<file path="src/rtl/vga_pattern_gen.sv">
// Test-pattern pixel source (solid / colour bars / checkerboard / grey ramp) on an AXI4-Stream.
// Define VGA_PATTERN_SCROLL_EN to scroll patterns 1-3 left by one pixel per frame.
module vga_pattern_gen #(
    parameter int H_RES        = 640,
    parameter int V_RES        = 480,
    parameter int CHECKER_LOG2 = 5
) (
    input  logic            aclk,
    input  logic            aresetn,
    input  logic            enable,
    input  logic [1:0]      pattern_sel,
    input  logic [2:0][3:0] solid_color,
    output logic            pix_tvalid,
    input  logic            pix_tready,
    output logic [2:0][3:0] pix_tdata,
    output logic            pix_tlast,
    output logic            pix_tuser,
    output logic            busy
);
    localparam int X_W    = ($clog2(H_RES) > CHECKER_LOG2) ? $clog2(H_RES) : CHECKER_LOG2 + 1;
    localparam int Y_W    = ($clog2(V_RES) > CHECKER_LOG2) ? $clog2(V_RES) : CHECKER_LOG2 + 1;
    localparam int BAR_W  = H_RES / 8;
    localparam int RAMP_W = H_RES / 16;
    localparam int BC_W   = (BAR_W > 1) ? $clog2(BAR_W) : 1;
    localparam int RC_W   = (RAMP_W > 1) ? $clog2(RAMP_W) : 1;

    localparam logic [X_W-1:0]  X_LAST  = X_W'(H_RES - 1);
    localparam logic [Y_W-1:0]  Y_LAST  = Y_W'(V_RES - 1);
    localparam logic [BC_W-1:0] BC_LAST = BC_W'(BAR_W - 1);
    localparam logic [RC_W-1:0] RC_LAST = RC_W'(RAMP_W - 1);

    localparam logic [0:0] S_IDLE   = 1'b0;
    localparam logic [0:0] S_ACTIVE = 1'b1;

    logic [0:0]      state_q, state_d;
    logic            vld_q, vld_d;
    logic [2:0][3:0] dat_q, dat_d;
    logic            last_q, last_d;
    logic            user_q, user_d;
    logic [X_W-1:0]  x_q, x_d;
    logic [Y_W-1:0]  y_q, y_d;
    logic [X_W-1:0]  xe_q, xe_d;
    logic [2:0]      bseg_q, bseg_d;
    logic [BC_W-1:0] bcnt_q, bcnt_d;
    logic [3:0]      gseg_q, gseg_d;
    logic [RC_W-1:0] gcnt_q, gcnt_d;
    logic [1:0]      pat_q, pat_d;
    logic [2:0][3:0] solid_q, solid_d;

    // x_eff and segment-counter values that every line starts from
    logic [X_W-1:0]  ls_xe;
    logic [2:0]      ls_bseg;
    logic [BC_W-1:0] ls_bcnt;
    logic [3:0]      ls_gseg;
    logic [RC_W-1:0] ls_gcnt;

    logic hs, at_x_last, at_y_last, frame_done, load;

    assign hs         = vld_q && pix_tready;
    assign at_x_last  = (x_q == X_LAST);
    assign at_y_last  = (y_q == Y_LAST);
    assign frame_done = hs && at_x_last && at_y_last;

`ifdef VGA_PATTERN_SCROLL_EN
    logic [X_W-1:0]  fc_q, fc_d;
    logic [2:0]      fbseg_q, fbseg_d;
    logic [BC_W-1:0] fbcnt_q, fbcnt_d;
    logic [3:0]      fgseg_q, fgseg_d;
    logic [RC_W-1:0] fgcnt_q, fgcnt_d;

    // Frame counter carries its own segment position so lines can start mid-segment
    always_comb begin
        fc_d    = fc_q;
        fbseg_d = fbseg_q;
        fbcnt_d = fbcnt_q;
        fgseg_d = fgseg_q;
        fgcnt_d = fgcnt_q;
        if (frame_done) begin
            fc_d = (fc_q == X_LAST) ? '0 : fc_q + 1'b1;
            if (fbcnt_q == BC_LAST) begin
                fbcnt_d = '0;
                fbseg_d = fbseg_q + 3'd1;
            end else begin
                fbcnt_d = fbcnt_q + 1'b1;
            end
            if (fgcnt_q == RC_LAST) begin
                fgcnt_d = '0;
                fgseg_d = fgseg_q + 4'd1;
            end else begin
                fgcnt_d = fgcnt_q + 1'b1;
            end
        end
    end

    always_ff @(posedge aclk or negedge aresetn) begin
        if (!aresetn) begin
            fc_q    <= '0;
            fbseg_q <= '0;
            fbcnt_q <= '0;
            fgseg_q <= '0;
            fgcnt_q <= '0;
        end else begin
            fc_q    <= fc_d;
            fbseg_q <= fbseg_d;
            fbcnt_q <= fbcnt_d;
            fgseg_q <= fgseg_d;
            fgcnt_q <= fgcnt_d;
        end
    end

    assign ls_xe   = fc_d;
    assign ls_bseg = fbseg_d;
    assign ls_bcnt = fbcnt_d;
    assign ls_gseg = fgseg_d;
    assign ls_gcnt = fgcnt_d;
`else
    assign ls_xe   = '0;
    assign ls_bseg = '0;
    assign ls_bcnt = '0;
    assign ls_gseg = '0;
    assign ls_gcnt = '0;
`endif

    always_comb begin
        state_d = state_q;
        vld_d   = vld_q;
        dat_d   = dat_q;
        last_d  = last_q;
        user_d  = user_q;
        x_d     = x_q;
        y_d     = y_q;
        xe_d    = xe_q;
        bseg_d  = bseg_q;
        bcnt_d  = bcnt_q;
        gseg_d  = gseg_q;
        gcnt_d  = gcnt_q;
        pat_d   = pat_q;
        solid_d = solid_q;
        load    = 1'b0;

        if (state_q == S_IDLE) begin
            if (enable) begin
                state_d = S_ACTIVE;
                vld_d   = 1'b1;
                load    = 1'b1;
                x_d     = '0;
                y_d     = '0;
                xe_d    = ls_xe;
                bseg_d  = ls_bseg;
                bcnt_d  = ls_bcnt;
                gseg_d  = ls_gseg;
                gcnt_d  = ls_gcnt;
            end
        end else if (hs) begin
            load = 1'b1;
            if (at_x_last) begin
                x_d    = '0;
                xe_d   = ls_xe;
                bseg_d = ls_bseg;
                bcnt_d = ls_bcnt;
                gseg_d = ls_gseg;
                gcnt_d = ls_gcnt;
                if (at_y_last) begin
                    y_d = '0;
                    if (!enable) begin
                        state_d = S_IDLE;
                        vld_d   = 1'b0;
                        load    = 1'b0;
                    end
                end else begin
                    y_d = y_q + 1'b1;
                end
            end else begin
                x_d  = x_q + 1'b1;
                xe_d = (xe_q == X_LAST) ? '0 : xe_q + 1'b1;
                if (bcnt_q == BC_LAST) begin
                    bcnt_d = '0;
                    bseg_d = bseg_q + 3'd1;
                end else begin
                    bcnt_d = bcnt_q + 1'b1;
                end
                if (gcnt_q == RC_LAST) begin
                    gcnt_d = '0;
                    gseg_d = gseg_q + 4'd1;
                end else begin
                    gcnt_d = gcnt_q + 1'b1;
                end
            end
        end

        if (load) begin
            user_d = (x_d == '0) && (y_d == '0);
            last_d = (x_d == X_LAST);
            if (user_d) begin
                pat_d   = pattern_sel;
                solid_d = solid_color;
            end
            // Bar order white..black maps to b=~seg[0], g=~seg[2], r=~seg[1]
            case (pat_d)
                2'd0:    dat_d = solid_d;
                2'd1:    dat_d = {{4{~bseg_d[0]}}, {4{~bseg_d[2]}}, {4{~bseg_d[1]}}};
                2'd2:    dat_d = (xe_d[CHECKER_LOG2] ^ y_d[CHECKER_LOG2]) ? 12'h000 : 12'hFFF;
                default: dat_d = {gseg_d, gseg_d, gseg_d};
            endcase
        end
    end

    always_ff @(posedge aclk or negedge aresetn) begin
        if (!aresetn) begin
            state_q <= S_IDLE;
            vld_q   <= 1'b0;
            dat_q   <= '0;
            last_q  <= 1'b0;
            user_q  <= 1'b0;
            x_q     <= '0;
            y_q     <= '0;
            xe_q    <= '0;
            bseg_q  <= '0;
            bcnt_q  <= '0;
            gseg_q  <= '0;
            gcnt_q  <= '0;
            pat_q   <= '0;
            solid_q <= '0;
        end else begin
            state_q <= state_d;
            vld_q   <= vld_d;
            dat_q   <= dat_d;
            last_q  <= last_d;
            user_q  <= user_d;
            x_q     <= x_d;
            y_q     <= y_d;
            xe_q    <= xe_d;
            bseg_q  <= bseg_d;
            bcnt_q  <= bcnt_d;
            gseg_q  <= gseg_d;
            gcnt_q  <= gcnt_d;
            pat_q   <= pat_d;
            solid_q <= solid_d;
        end
    end

    assign pix_tvalid = vld_q;
    assign pix_tdata  = dat_q;
    assign pix_tlast  = last_q;
    assign pix_tuser  = user_q;
    assign busy       = (state_q == S_ACTIVE);

endmodule

</file>
<file path="config.mk">
export PLATFORM = ihp-sg13g2
export DESIGN_NAME = vga_pattern_gen
export DESIGN_NICKNAME = d
export VERILOG_FILES = /design/src/rtl/vga_pattern_gen.sv
export SDC_FILE = /design/constraint.sdc
export NUM_CORES = 1
export LEC_CHECK = 0
export BUFFER_PORTS_ARGS = -buffer_cell sg13g2_buf_1
export CORE_MARGIN = 20
export CORE_UTILIZATION = 60
export DETAILED_ROUTE_END_ITERATION = 10
export GPL_ROUTABILITY_DRIVEN = 1
export PLACE_DENSITY = 0.82
export SYNTH_ARGS = -nofsm -noshare
export SYNTH_HDL_FRONTEND = slang
export SYNTH_SLANG_ARGS = --single-unit
export TNS_END_PERCENT = 30
</file>
<file path="constraint.sdc">
create_clock -name aclk -period 3.9 [get_ports aclk]
set_input_delay 0.78 -clock aclk [delete_from_list [all_inputs] [get_ports aclk]]
set_output_delay 0.78 -clock aclk [all_outputs]
set_load 0.05 [all_outputs]
</file>
==> reports/results.ini, run 1 <==
[route]
via_per_inst=6.90
wirelength_mm=13.4
metal2_length_mm=6.85
dr.pass1.iters=5
route.vias.total=3566
dr_wl_metal3_mm=5.95
drt_iter0_markers=280
wire_per_inst_um=25.8
ant_nets=0
drc_errors=0
dr_wl_metal4_um=520

[placement]
place_hpwl_mm=10.2
numPortBuffers=33
dp.cells=495
gp_congestion=0.521

[clock_network]
cts.clk_slew.worst_paths_ns=0.03
clockBufferDepth=2
cts_num_sinks=75
ctsHtreeMaxLevel=4
ctsResizeCount=0
hold_buffers=0
clock-root-buffer=buf_4
clkLatencyLatePin_ns=0.33
cts_setup_buffers=0
cts_buffers=17
cts_tree=done

[setup_path]
rrSetupSlack_ns=1.15
timing.rr.end=pix_tdata[7]
r2r_start=x_q[1]
critPathArrivalTime_ns=2.95
crit_top_cell=mux2_1
cp_max_fo=8
cpPeakStageDelay_ns=0.39
reg2reg_depth=10
slowest_stage=nand4_1
end_kind=flip-flop
cp.required_ns=4.10
path_class=reg2reg
crit_chain=and4_1 > nand4_1 > nor3_1 > mux2_1 > nor4_2 > nand2_2 > mux2_1 > buf_1 > a221oi_1 > a22oi_1
start_kind=flip-flop

[grt]
antenna_found_initial=0
grt_util_all_layers_pct=7.91
grt_max_degree=17
grt_pass1_wl_mm=21.4
grt-ovfl-total=0
grt_pass1_vias=3491

[min_path]
whs_endpoint=pix_tdata[11]
hold_start=pix_tdata[11]
hold_path_class=reg2reg
min_path_cells=2

[sta]
drv_fanout=1
hold_violations=0
setup_tns_ns=0
holdWs_ns=0.297
timing.final.crit_share_pct=70.4
timing.fmax_mhz=364
fin_worst_skew_ns=0.00586
min_period_ns=2.75
worst_slew_pin_slew_ns=0.505
finalSetupViolCount=0
maxSlewViolCount=0
slew_headroom_pct=79.9
rsz0062_at_grt=false

[floorplanning]
coreArea_um2=11800
die_h_um=152
die_area_um2=23200
io_pins=34
rows=28
start_util_pct=63.9
taps=0
die_w_um=152

[finish]
final_cells=517
multi_input_area_um2=3350
regArea_um2=3670
fillerInstances=566
diodes=0
drive_gt1_share_pct=4.26
syn_to_final_growth_pct=7.15
fin_nets=532

[logic_synthesis]
avgSynthCellArea_um2=16.3
synth_cells=465
synth-seq-cells=75
syn_area_um2=7560
yosys_warnings=1
synth_fp_nets=483
yosysSeqAreaShare_pct=48.6
synth_cell_type_count=32

[power_and_ir_drop]
p_per_area_nw_per_um2=314
peakVddDrop_v=0.00384
p_leak_nw=276

[run_status]
status=finished with violations
violations=fanout limit

[job]
cap_viol_max_count=0

## area by class of cell
class | count | share of cell area (%)
clock buffers | 17 | 4.84
repair buffers | 63 | 5.64
flip-flops and latches | 75 | 45.3
inverters | 37 | 2.49
multi-input cells | 320 | 41.4
clock inverters | 5 | 0.336
## worst max path at each step
| stage | startpoint | end | slack [ns] | cells after the start |
|---|---|---|---|---|
| detailed placement | pix_tready | solid_q[10] | 0.96 | 11 |
| CTS | x_q[1] | solid_q[10] | 1.19 | 9 |
| finish | x_q[1] | pix_tdata[7] | 1.15 | 10 |
| global placement | pix_tready | solid_q[7] | 1.07 | 11 |
| floorplan | pix_tready | solid_q[11] | 1.46 | 12 |
| global route | x_q[1] | pix_tdata[7] | 0.98 | 10 |
## critical path: cells and delay by family, from the launching register on
kind / cells / cell delay, ns
buf+inv: 1 / 0.16
flops: 1 / 0.26
simple gates: 5 / 1.39
compound gates: 2 / 0.38
mux: 2 / 0.43
## power breakdown
part           total (mW)  internal (mW)  switching [mW]
combinational       0.561          0.213           0.348
sequential           1.47           1.36           0.111
clock               0.516          0.313           0.203
total                2.55           1.89           0.662
## flip-flops by register name, indices dropped and copies added, names as in the netlist
| signal | flops |
|---|---|
| bseg_q | 3 |
| pix_tvalid | 1 |
| solid_q | 12 |
| y_q | 9 |
| pix_tuser | 1 |
| pix_tlast | 1 |
| gseg_q | 4 |
| gcnt_q | 6 |
| bcnt_q | 7 |
| xe_q | 6 |
| pix_tdata | 12 |
| pat_q | 2 |
| x_q | 10 |
| busy | 1 |
## routing by layer
| layer | track usage [%] | up-vias | part of all wire (%) |
|---|---|---|---|
| Metal1 | - | 1796 | - |
| Metal2 | 20.1 | 1641 | 51 |
| Metal3 | 12.4 | 125 | 45 |
| Metal4 | 0 | 4 | 3.9 |
| Metal5 | 0 | - | 0.19 |
## through the flow
step / util, % / setup slack (ns) / instance area (um^2) / power (mW)
after floorplan: - / 1.46 / 7560 / 1.91
after global placement: 64.9 / 1.07 / 7680 / 2.01
after detailed placement: 64.9 / 0.960 / 7680 / 2.03
after CTS: 68.5 / 1.19 / 8100 / 2.56
after global routing: 68.5 / 0.981 / 8100 / 2.65
final: 68.5 / 1.15 / 8100 / 2.55
## kinds of logic after synthesis
| logic type | after synthesis | share of synthesized area [%] |
|---|---|---|
| multiplexers | 19 | 4.56 |
| AO/OA/AOI/OAI | 100 | 14.2 |
| buffers and inverters | 70 | 7.10 |
| AND/OR/NAND/NOR | 187 | 22.9 |
| XOR/XNOR | 14 | 2.69 |
| flip-flops | 75 | 48.6 |
## synthesized netlist by cell type (all sizes together)
cell	n	area share (%)
buf	33	4.4
nor2	36	3.5
xnor2	6	1.2
o21ai	35	4.2
nor4	11	2.0
xor2	8	1.5
inv	37	2.7
or2	7	0.84
and2	10	1.2
a21oi	20	2.4
mux2	19	4.6
nand2b	7	0.84
and4	6	1.2
a21o	15	2.5
or3	4	0.67
nor2b	7	0.89
dfrbpq	75	49
and3	8	1.3
nand4	13	1.9
nand2	42	4.1
or4	2	0.38
a22oi	14	2.0
nor3	9	1.1
nand3b	1	0.17
a221oi	16	3.1
nand3	24	2.9
## cells in the final DEF, fill, tap and decap left out, types with 13 or more instances in the layout
cell,instances
a21o_1,15
a21oi_1,20
a221oi_1,16
a22oi_1,14
buf_1,63
buf_8,16
dfrbpq_1,75
inv_1,42
mux2_1,19
nand2_1,41
nand3_1,24
nand4_1,13
nor2_1,36
o21ai_1,35
Note: power is estimated with default switching activity, not from simulation.
==> inputs of run 2 (changes only) <==
--- a/config.mk
+++ b/config.mk
@@ -5,6 +5,7 @@
 export SDC_FILE = /design/constraint.sdc
 export NUM_CORES = 1
 export LEC_CHECK = 0
+export ABC_AREA = 1
 export BUFFER_PORTS_ARGS = -buffer_cell sg13g2_buf_1
 export CORE_MARGIN = 20
 export CORE_UTILIZATION = 60
==> constraint.sdc (replaced) <==
create_clock -name aclk -period 2.7 [get_ports aclk]
set_input_delay 0.54 -clock aclk [delete_from_list [all_inputs] [get_ports aclk]]
set_output_delay 0.54 -clock aclk [all_outputs]
set_load 0.05 [all_outputs]
==> run 2 against run 1 <==
The run still ends with fanout limit unresolved. Sequential share of layout area is 1.3 points lower. Power grew 18%. Hold slack worse by 0.0039 ns. Core utilization fell by 0.64 points. Die area grew 0.48%. Setup slack lost 0.71 ns. Via count rose by 1.3%. Register-to-register slack worse by 0.71 ns. Flip-flop and latch count stayed put. Critical path type unchanged. Largest power group unchanged.
==> reports/results.ini, run 2 <==
[run_status]
status=finished with violations
violations=fanout limit

[route]
wirelength_mm=12.6  ; -5.9%
drt_iter0_markers=229  ; -18%
dr.pass1.iters=4  ; -1
via_per_inst=5.93  ; -14%
route.vias.total=3614  ; +1.3%
ant_nets=0  ; unchanged
drc_errors=0  ; unchanged
wire_per_inst_um=20.6  ; -20%

[finish]
diodes=0  ; unchanged
fin_nets=624  ; +17%
final_cell_mix=nand2_1 (111), dfrbpq_1 (75), inv_1 (72), buf_1 (69), nor2_1 (57)
final_common_cell=nand2_1
utilization_pct=67.8  ; -0.64 points
syn_to_final_growth_pct=9.70
drive_gt1_share_pct=9.85  ; +5.6 points

[setup_path]
cp_max_fo=8  ; unchanged
reg2reg_depth=19  ; +9
critPathArrivalTime_ns=2.48  ; -0.47 ns
start_kind=flip-flop
cpPeakStageDelay_ns=0.22  ; -0.17 ns
timing.rr.end=pix_tdata[10]
crit_top_cell=nand2_1
r2r_start=x_q[0]
rrSetupSlack_ns=0.44  ; -0.71 ns
cp.required_ns=2.92  ; -1.18 ns
crit_chain=nand2_1 > nor2_2 > nand2_1 > nor2b_2 > nand4_1 > nand2_1 > nor2_1 > nor2b_1 > nand3_1 > nor2_2 > nand2_2 > buf_1 > buf_1 > nand2_1 > nand2_1 > nand3_1 > nand3_1 > nor2b_2 > nor2b_2
path_class=reg2reg
end_kind=flip-flop
slowest_stage=dfrbpq_1

[sta]
min_period_ns=2.26  ; -0.486 ns
slew_headroom_pct=88.5  ; +8.7 points
hold_violations=0  ; unchanged
setup_tns_ns=0  ; unchanged
worst_slew_pin_slew_ns=0.287  ; -0.218 ns
fin_worst_skew_ns=0.00270  ; -0.00316 ns
drv_fanout=1  ; unchanged
rsz0062_at_grt=false
timing.fmax_mhz=442  ; +21%
maxSlewViolCount=0  ; unchanged
timing.final.crit_share_pct=83.8  ; +13 points
finalSetupViolCount=0  ; unchanged

[logic_synthesis]
yosys_warnings=1  ; unchanged
synth_cells=533  ; +15%
synth_area_leaders=dfrbpq_1 (48%), nand2_1 (11%), nand3_1 (6.4%)
yosysSeqAreaShare_pct=48.3  ; -0.32 points
synth_top_area_share_pct=48.3  ; -0.32 points
synth_largest_area_cell=dfrbpq_1
syn_area_um2=7610  ; +0.65%
synth_fp_nets=551  ; +14%
synth_cell_type_count=32  ; unchanged
synth-seq-cells=75  ; unchanged
synth_common_cells=nand2_1 (111), dfrbpq_1 (75), inv_1 (67)
avgSynthCellArea_um2=14.3  ; -12%
synth_most_common_cell=nand2_1
synthFlopType=dfrbpq_1

[clock_network]
cts.clk_slew.worst_paths_ns=0.03  ; about the same
clockBufferDepth=2  ; unchanged
hold_buffers=0  ; unchanged
ctsHtreeMaxLevel=4  ; unchanged
ctsResizeCount=0  ; unchanged
clock-root-buffer=buf_4
cts_num_sinks=75  ; unchanged
cts_tree=done
clkLatencyLatePin_ns=0.33  ; about the same
cts_buffers=17  ; unchanged
cts_setup_buffers=0  ; unchanged

[power_and_ir_drop]
peakVddDrop_v=0.00305  ; -21%
p_per_area_nw_per_um2=361  ; +15%
design_power_total_mw=3.02  ; +18%
p_leak_nw=292  ; +6.0%

[min_path]
whs_endpoint=solid_q[11]
hold_path_class=reg2reg
min_path_cells=2  ; unchanged
hold_start=solid_q[11]

[job]
cap_viol_max_count=0  ; unchanged

[floorplanning]
taps=0  ; unchanged
start_util_pct=61.8  ; -2.1 points
rows=29  ; +3.6%
die_area_um2=23300  ; +0.48%
die_w_um=153  ; +0.24%
io_pins=34  ; unchanged
die_h_um=153  ; +0.24%
coreArea_um2=12300  ; +4.0%

[placement]
gp_congestion=0.514  ; -1.3%
numPortBuffers=33  ; unchanged
place_hpwl_mm=10.0  ; -2.0%

[grt]
grt_pass1_vias=3570  ; +2.3%
grt_pass1_wl_mm=21.0  ; -1.8%
grt-ovfl-total=0  ; unchanged
grt_max_degree=17  ; unchanged
grt_util_all_layers_pct=7.71  ; -0.20 points
antenna_found_initial=0  ; unchanged

## run 2: cell count changes in the layout (fill, tap and decap cells not counted), moves of 9 or more
cell,before,now
a21o_1,15,3
a221oi_1,16,1
a22oi_1,14,3
inv_1,42,72
mux2_1,19,9
nand2_1,41,111
nand2_2,1,10
nand3_1,24,54
nor2_1,36,57
nor2b_2,1,19
o21ai_1,35,11
## run 2: critical path: cells and delay by family, from the launching register on
kind / cells / cell delay, ns
buffers and inverters: 2 / 0.25
DFF: 1 / 0.22
and+or+nand+nor: 17 / 1.64
## run 2: cell type report
cell class,count,area [um^2]
inverters,69,379
clock inverters,5,27.2
fillers,602,3960
clock buffers,17,392
flip-flops and latches,75,3670
multi-input cells,372,3360
repair buffers,71,519
## run 2: kinds of logic after synthesis
group                     count (synthesis)  synth area share (%)
xor gates and xnor gates                  7                  1.33
DFF                                      75                  48.3
and+or+nand+nor                         318                  35.8
buffers and inverters                    86                  7.60
muxes                                     9                  2.15
AOI/OAI and AO/OA                        38                  4.81
## run 2: worst max-delay path by stage
stage / endpoint / slack [ns] / startpoint
2_1_floorplan: pix_tdata[4] / 0.59 / pix_tready
3_3_place_gp: pix_tdata[0] / 0.25 / pix_tready
3_5_place_dp: pix_tdata[10] / 0.18 / pix_tready
4_1_cts: pix_tdata[10] / 0.48 / x_q[2]
5_1_grt: pix_tdata[9] / 0.25 / x_q[2]
6_report: pix_tdata[10] / 0.44 / x_q[0]
## run 2: per-stage QoR
step,setup slack [ns],hold slack (ns),cell area [um^2],std cells
6_report,0.439,0.293,8350,609
5_1_grt,0.248,0.315,8350,609
4_1_cts,0.483,0.294,8350,609
3_5_place_dp,0.176,0.283,7930,587
3_3_place_gp,0.247,0.281,7930,587
2_1_floorplan,0.592,0.268,7610,533
## run 2: power by group
group	switching [mW]	internal [mW]	total, mW
Sequential	0.0691	1.73	1.80
Combinational	0.293	0.182	0.475
Clock	0.289	0.452	0.740
Total	0.651	2.37	3.02
## run 2: layer usage
layer	vias up	wire length, um	part of all wire [%]	GRT usage (%)
Metal5	-	4	0.032	0
Metal4	2	560	4.5	0.254
Metal3	115	5200	41	11.3
Metal2	1598	6800	54	20.4
Metal1	1899	-	-	-
==> inputs of run 3 (changes only) <==
==> constraint.sdc (replaced) <==
create_clock -name aclk -period 2.31 [get_ports aclk]
set_input_delay 0.462 -clock aclk [delete_from_list [all_inputs] [get_ports aclk]]
set_output_delay 0.462 -clock aclk [all_outputs]
set_load 0.05 [all_outputs]
==> run 3 against run 2 <==
The flow still finishes with violations (fanout limit). Cell count up 5.9%. Setup slack worse by 0.35 ns. Maximum frequency up 1.8%. Clock power up 18%. Global-route usage up 0.22 points. Count of clock-buffer cells in the layout unchanged. Non-clock buffer count up 36. Flip-flop and latch count unchanged. Critical endpoint unchanged. Register-to-register slack worse by 0.35 ns. Clock skew up 0.0020 ns. Final area up 3.8%. Critical path depth down 1.
==> reports/results.ini, run 3 (synthesized netlist as in run 2, its figures left out) <==
[placement]
numPortBuffers=33  ; unchanged
gp_congestion=0.514  ; -0.14%
place_hpwl_mm=10.3  ; +3.0%
dp.cells=605  ; +3.1%

[finish]
final_cells=645  ; +5.9%
final_common_cell=nand2_1
utilization_pct=70.4  ; +2.6 points
final_cell_mix=nand2_1 (108), buf_1 (100), inv_1 (72), dfrbpq_1 (71)
drive_gt1_share_pct=11.6  ; +1.8 points
syn_to_final_growth_pct=13.8
fillerInstances=550  ; -8.6%
diodes=0  ; unchanged
fin_nets=660  ; +5.8%

[grt]
antenna_found_initial=0  ; unchanged
grt_pass1_vias=3644  ; +2.1%
grt-ovfl-total=0  ; unchanged
grt_util_all_layers_pct=7.93  ; +0.22 points
grt_max_degree=17  ; unchanged
grt_pass1_wl_mm=21.5  ; +2.3%

[setup_path]
crit_chain=nand2_1 > nor2_2 > nand3_1 > nor3_2 > nand3_1 > nand2_1 > nand2_1 > nor2_2 > nor2b_2 > nand2_2 > nand2b_1 > nand2_2 > nand3_1 > buf_4 > buf_1 > nand3_1 > nor2b_2 > nor2b_2
crit_start=x_q[0]
slowest_stage=dfrbpq_2
reg2reg_depth=18  ; -1
r2r_start=x_q[0]
timing.rr.end=pix_tdata[10]
cp.required_ns=2.53  ; -0.39 ns
path_class=reg2reg
start_kind=flip-flop
crit_top_cell=nand3_1
critPathArrivalTime_ns=2.44  ; -0.04 ns
rrSetupSlack_ns=0.09  ; -0.35 ns
cpPeakStageDelay_ns=0.21  ; about the same
end_kind=flip-flop
cp_max_fo=6  ; -2

[clock_network]
ctsHtreeMaxLevel=4  ; unchanged
clkLatencyLatePin_ns=0.34  ; about the same
cts_buffers=17  ; unchanged
cts_tree=done
cts_num_sinks=75  ; unchanged
cts.clk_slew.worst_paths_ns=0.03  ; about the same
hold_buffers=0  ; unchanged
clockBufferDepth=2  ; unchanged
clock-root-buffer=buf_4

[floorplanning]
rows=29  ; unchanged
die_w_um=153  ; unchanged
io_pins=34  ; unchanged
start_util_pct=61.8  ; unchanged
die_h_um=153  ; unchanged
coreArea_um2=12300  ; unchanged
taps=0  ; unchanged
die_area_um2=23300  ; unchanged

[route]
wirelength_mm=13.7  ; +8.9%
via_per_inst=5.97  ; +0.56%
ant_nets=0  ; unchanged
drt_iter0_markers=217  ; -5.2%
route.vias.total=3849  ; +6.5%
drc_errors=0  ; unchanged
dr.pass1.iters=4  ; unchanged
wire_per_inst_um=21.2  ; +2.8%

[sta]
fin_worst_skew_ns=0.00473  ; +0.00203 ns
min_period_ns=2.22  ; -0.0397 ns
timing.final.crit_share_pct=96.2  ; +12 points
slew_headroom_pct=89.4  ; +0.86 points
hold_violations=0  ; unchanged
worst_slew_pin_slew_ns=0.266  ; -0.0215 ns
finalSetupViolCount=0  ; unchanged
drv_fanout=1  ; unchanged
timing.fmax_mhz=450  ; +1.8%
maxSlewViolCount=0  ; unchanged

[power_and_ir_drop]
peakVddDrop_v=0.00721  ; +140%
p_leak_nw=280  ; -4.1%
p_per_area_nw_per_um2=412  ; +14%

[job]
cap_viol_max_count=0  ; unchanged

[min_path]
min_path_cells=2  ; unchanged
hold_start=solid_q[3]
hold_path_class=reg2reg
whs_endpoint=solid_q[3]

[run_status]
violations=fanout limit
status=finished with violations

-- run 3: worst max path at each step --
stage | cells past startpoint | slack (ns) | endpoint
final | 18 | 0.09 | pix_tdata[10]
after global routing | 21 | -0.06 | pix_tdata[10]
after CTS | 16 | 0.06 | pix_tdata[11]
after detailed placement | 19 | -0.09 | pix_tdata[7]
after global placement | 20 | -0.05 | pix_tdata[10]
after floorplan | 19 | 0.28 | pix_tdata[4]
-- run 3: power breakdown --
part / switching (mW) / internal, mW
sequential: 0.0806 / 2.03
clock: 0.346 / 0.528
combinational: 0.358 / 0.230
-- run 3: per-stage QoR --
stage / cell area, um^2 / setup WS [ns] / hold slack (ns) / TNS [ns] / power (mW)
2_1_floorplan: 7610 / 0.280 / 0.268 / 0 / 2.53
3_3_place_gp: 8080 / -0.0456 / 0.280 / -0.323 / 2.66
3_5_place_dp: 8080 / -0.0891 / 0.284 / -0.666 / 2.69
4_1_cts: 8500 / 0.0643 / 0.295 / 0 / 3.56
5_1_grt: 8670 / -0.0628 / 0.300 / -0.370 / 3.71
6_report: 8670 / 0.0883 / 0.294 / 0 / 3.57
-- run 3: metal layers --
layer,vias to the layer above,global-route usage [%],routed length (um)
Metal1,1963,-,-
Metal2,1731,21.3,7300
Metal3,155,11.6,5540
Metal4,0,0,838
Metal5,-,0,0
-- run 3: critical path: cells and delay by family, from the launching register on --
family,cells,cell delay (ns)
simple gates,16,1.72
buf+inv,2,0.20
flops,1,0.21
-- run 3: area by class of cell --
cell class | count | area (um^2) | share of cell area, %
clock inverters | 5 | 27.2 | 0.314
flip-flops and latches | 75 | 3680 | 42.5
inverters | 69 | 379 | 4.38
multi-input cells | 372 | 3380 | 39.0
clock buffers | 17 | 392 | 4.52
repair buffers | 107 | 806 | 9.30
-- run 3: repair_timing --
action | 4_1_cts | 5_1_grt
setup endpoints to repair | 0 | 12
endpoints found under the hold margin | 0 | 0
setup buffers | 0 | 18
resized for setup | 0 | 11
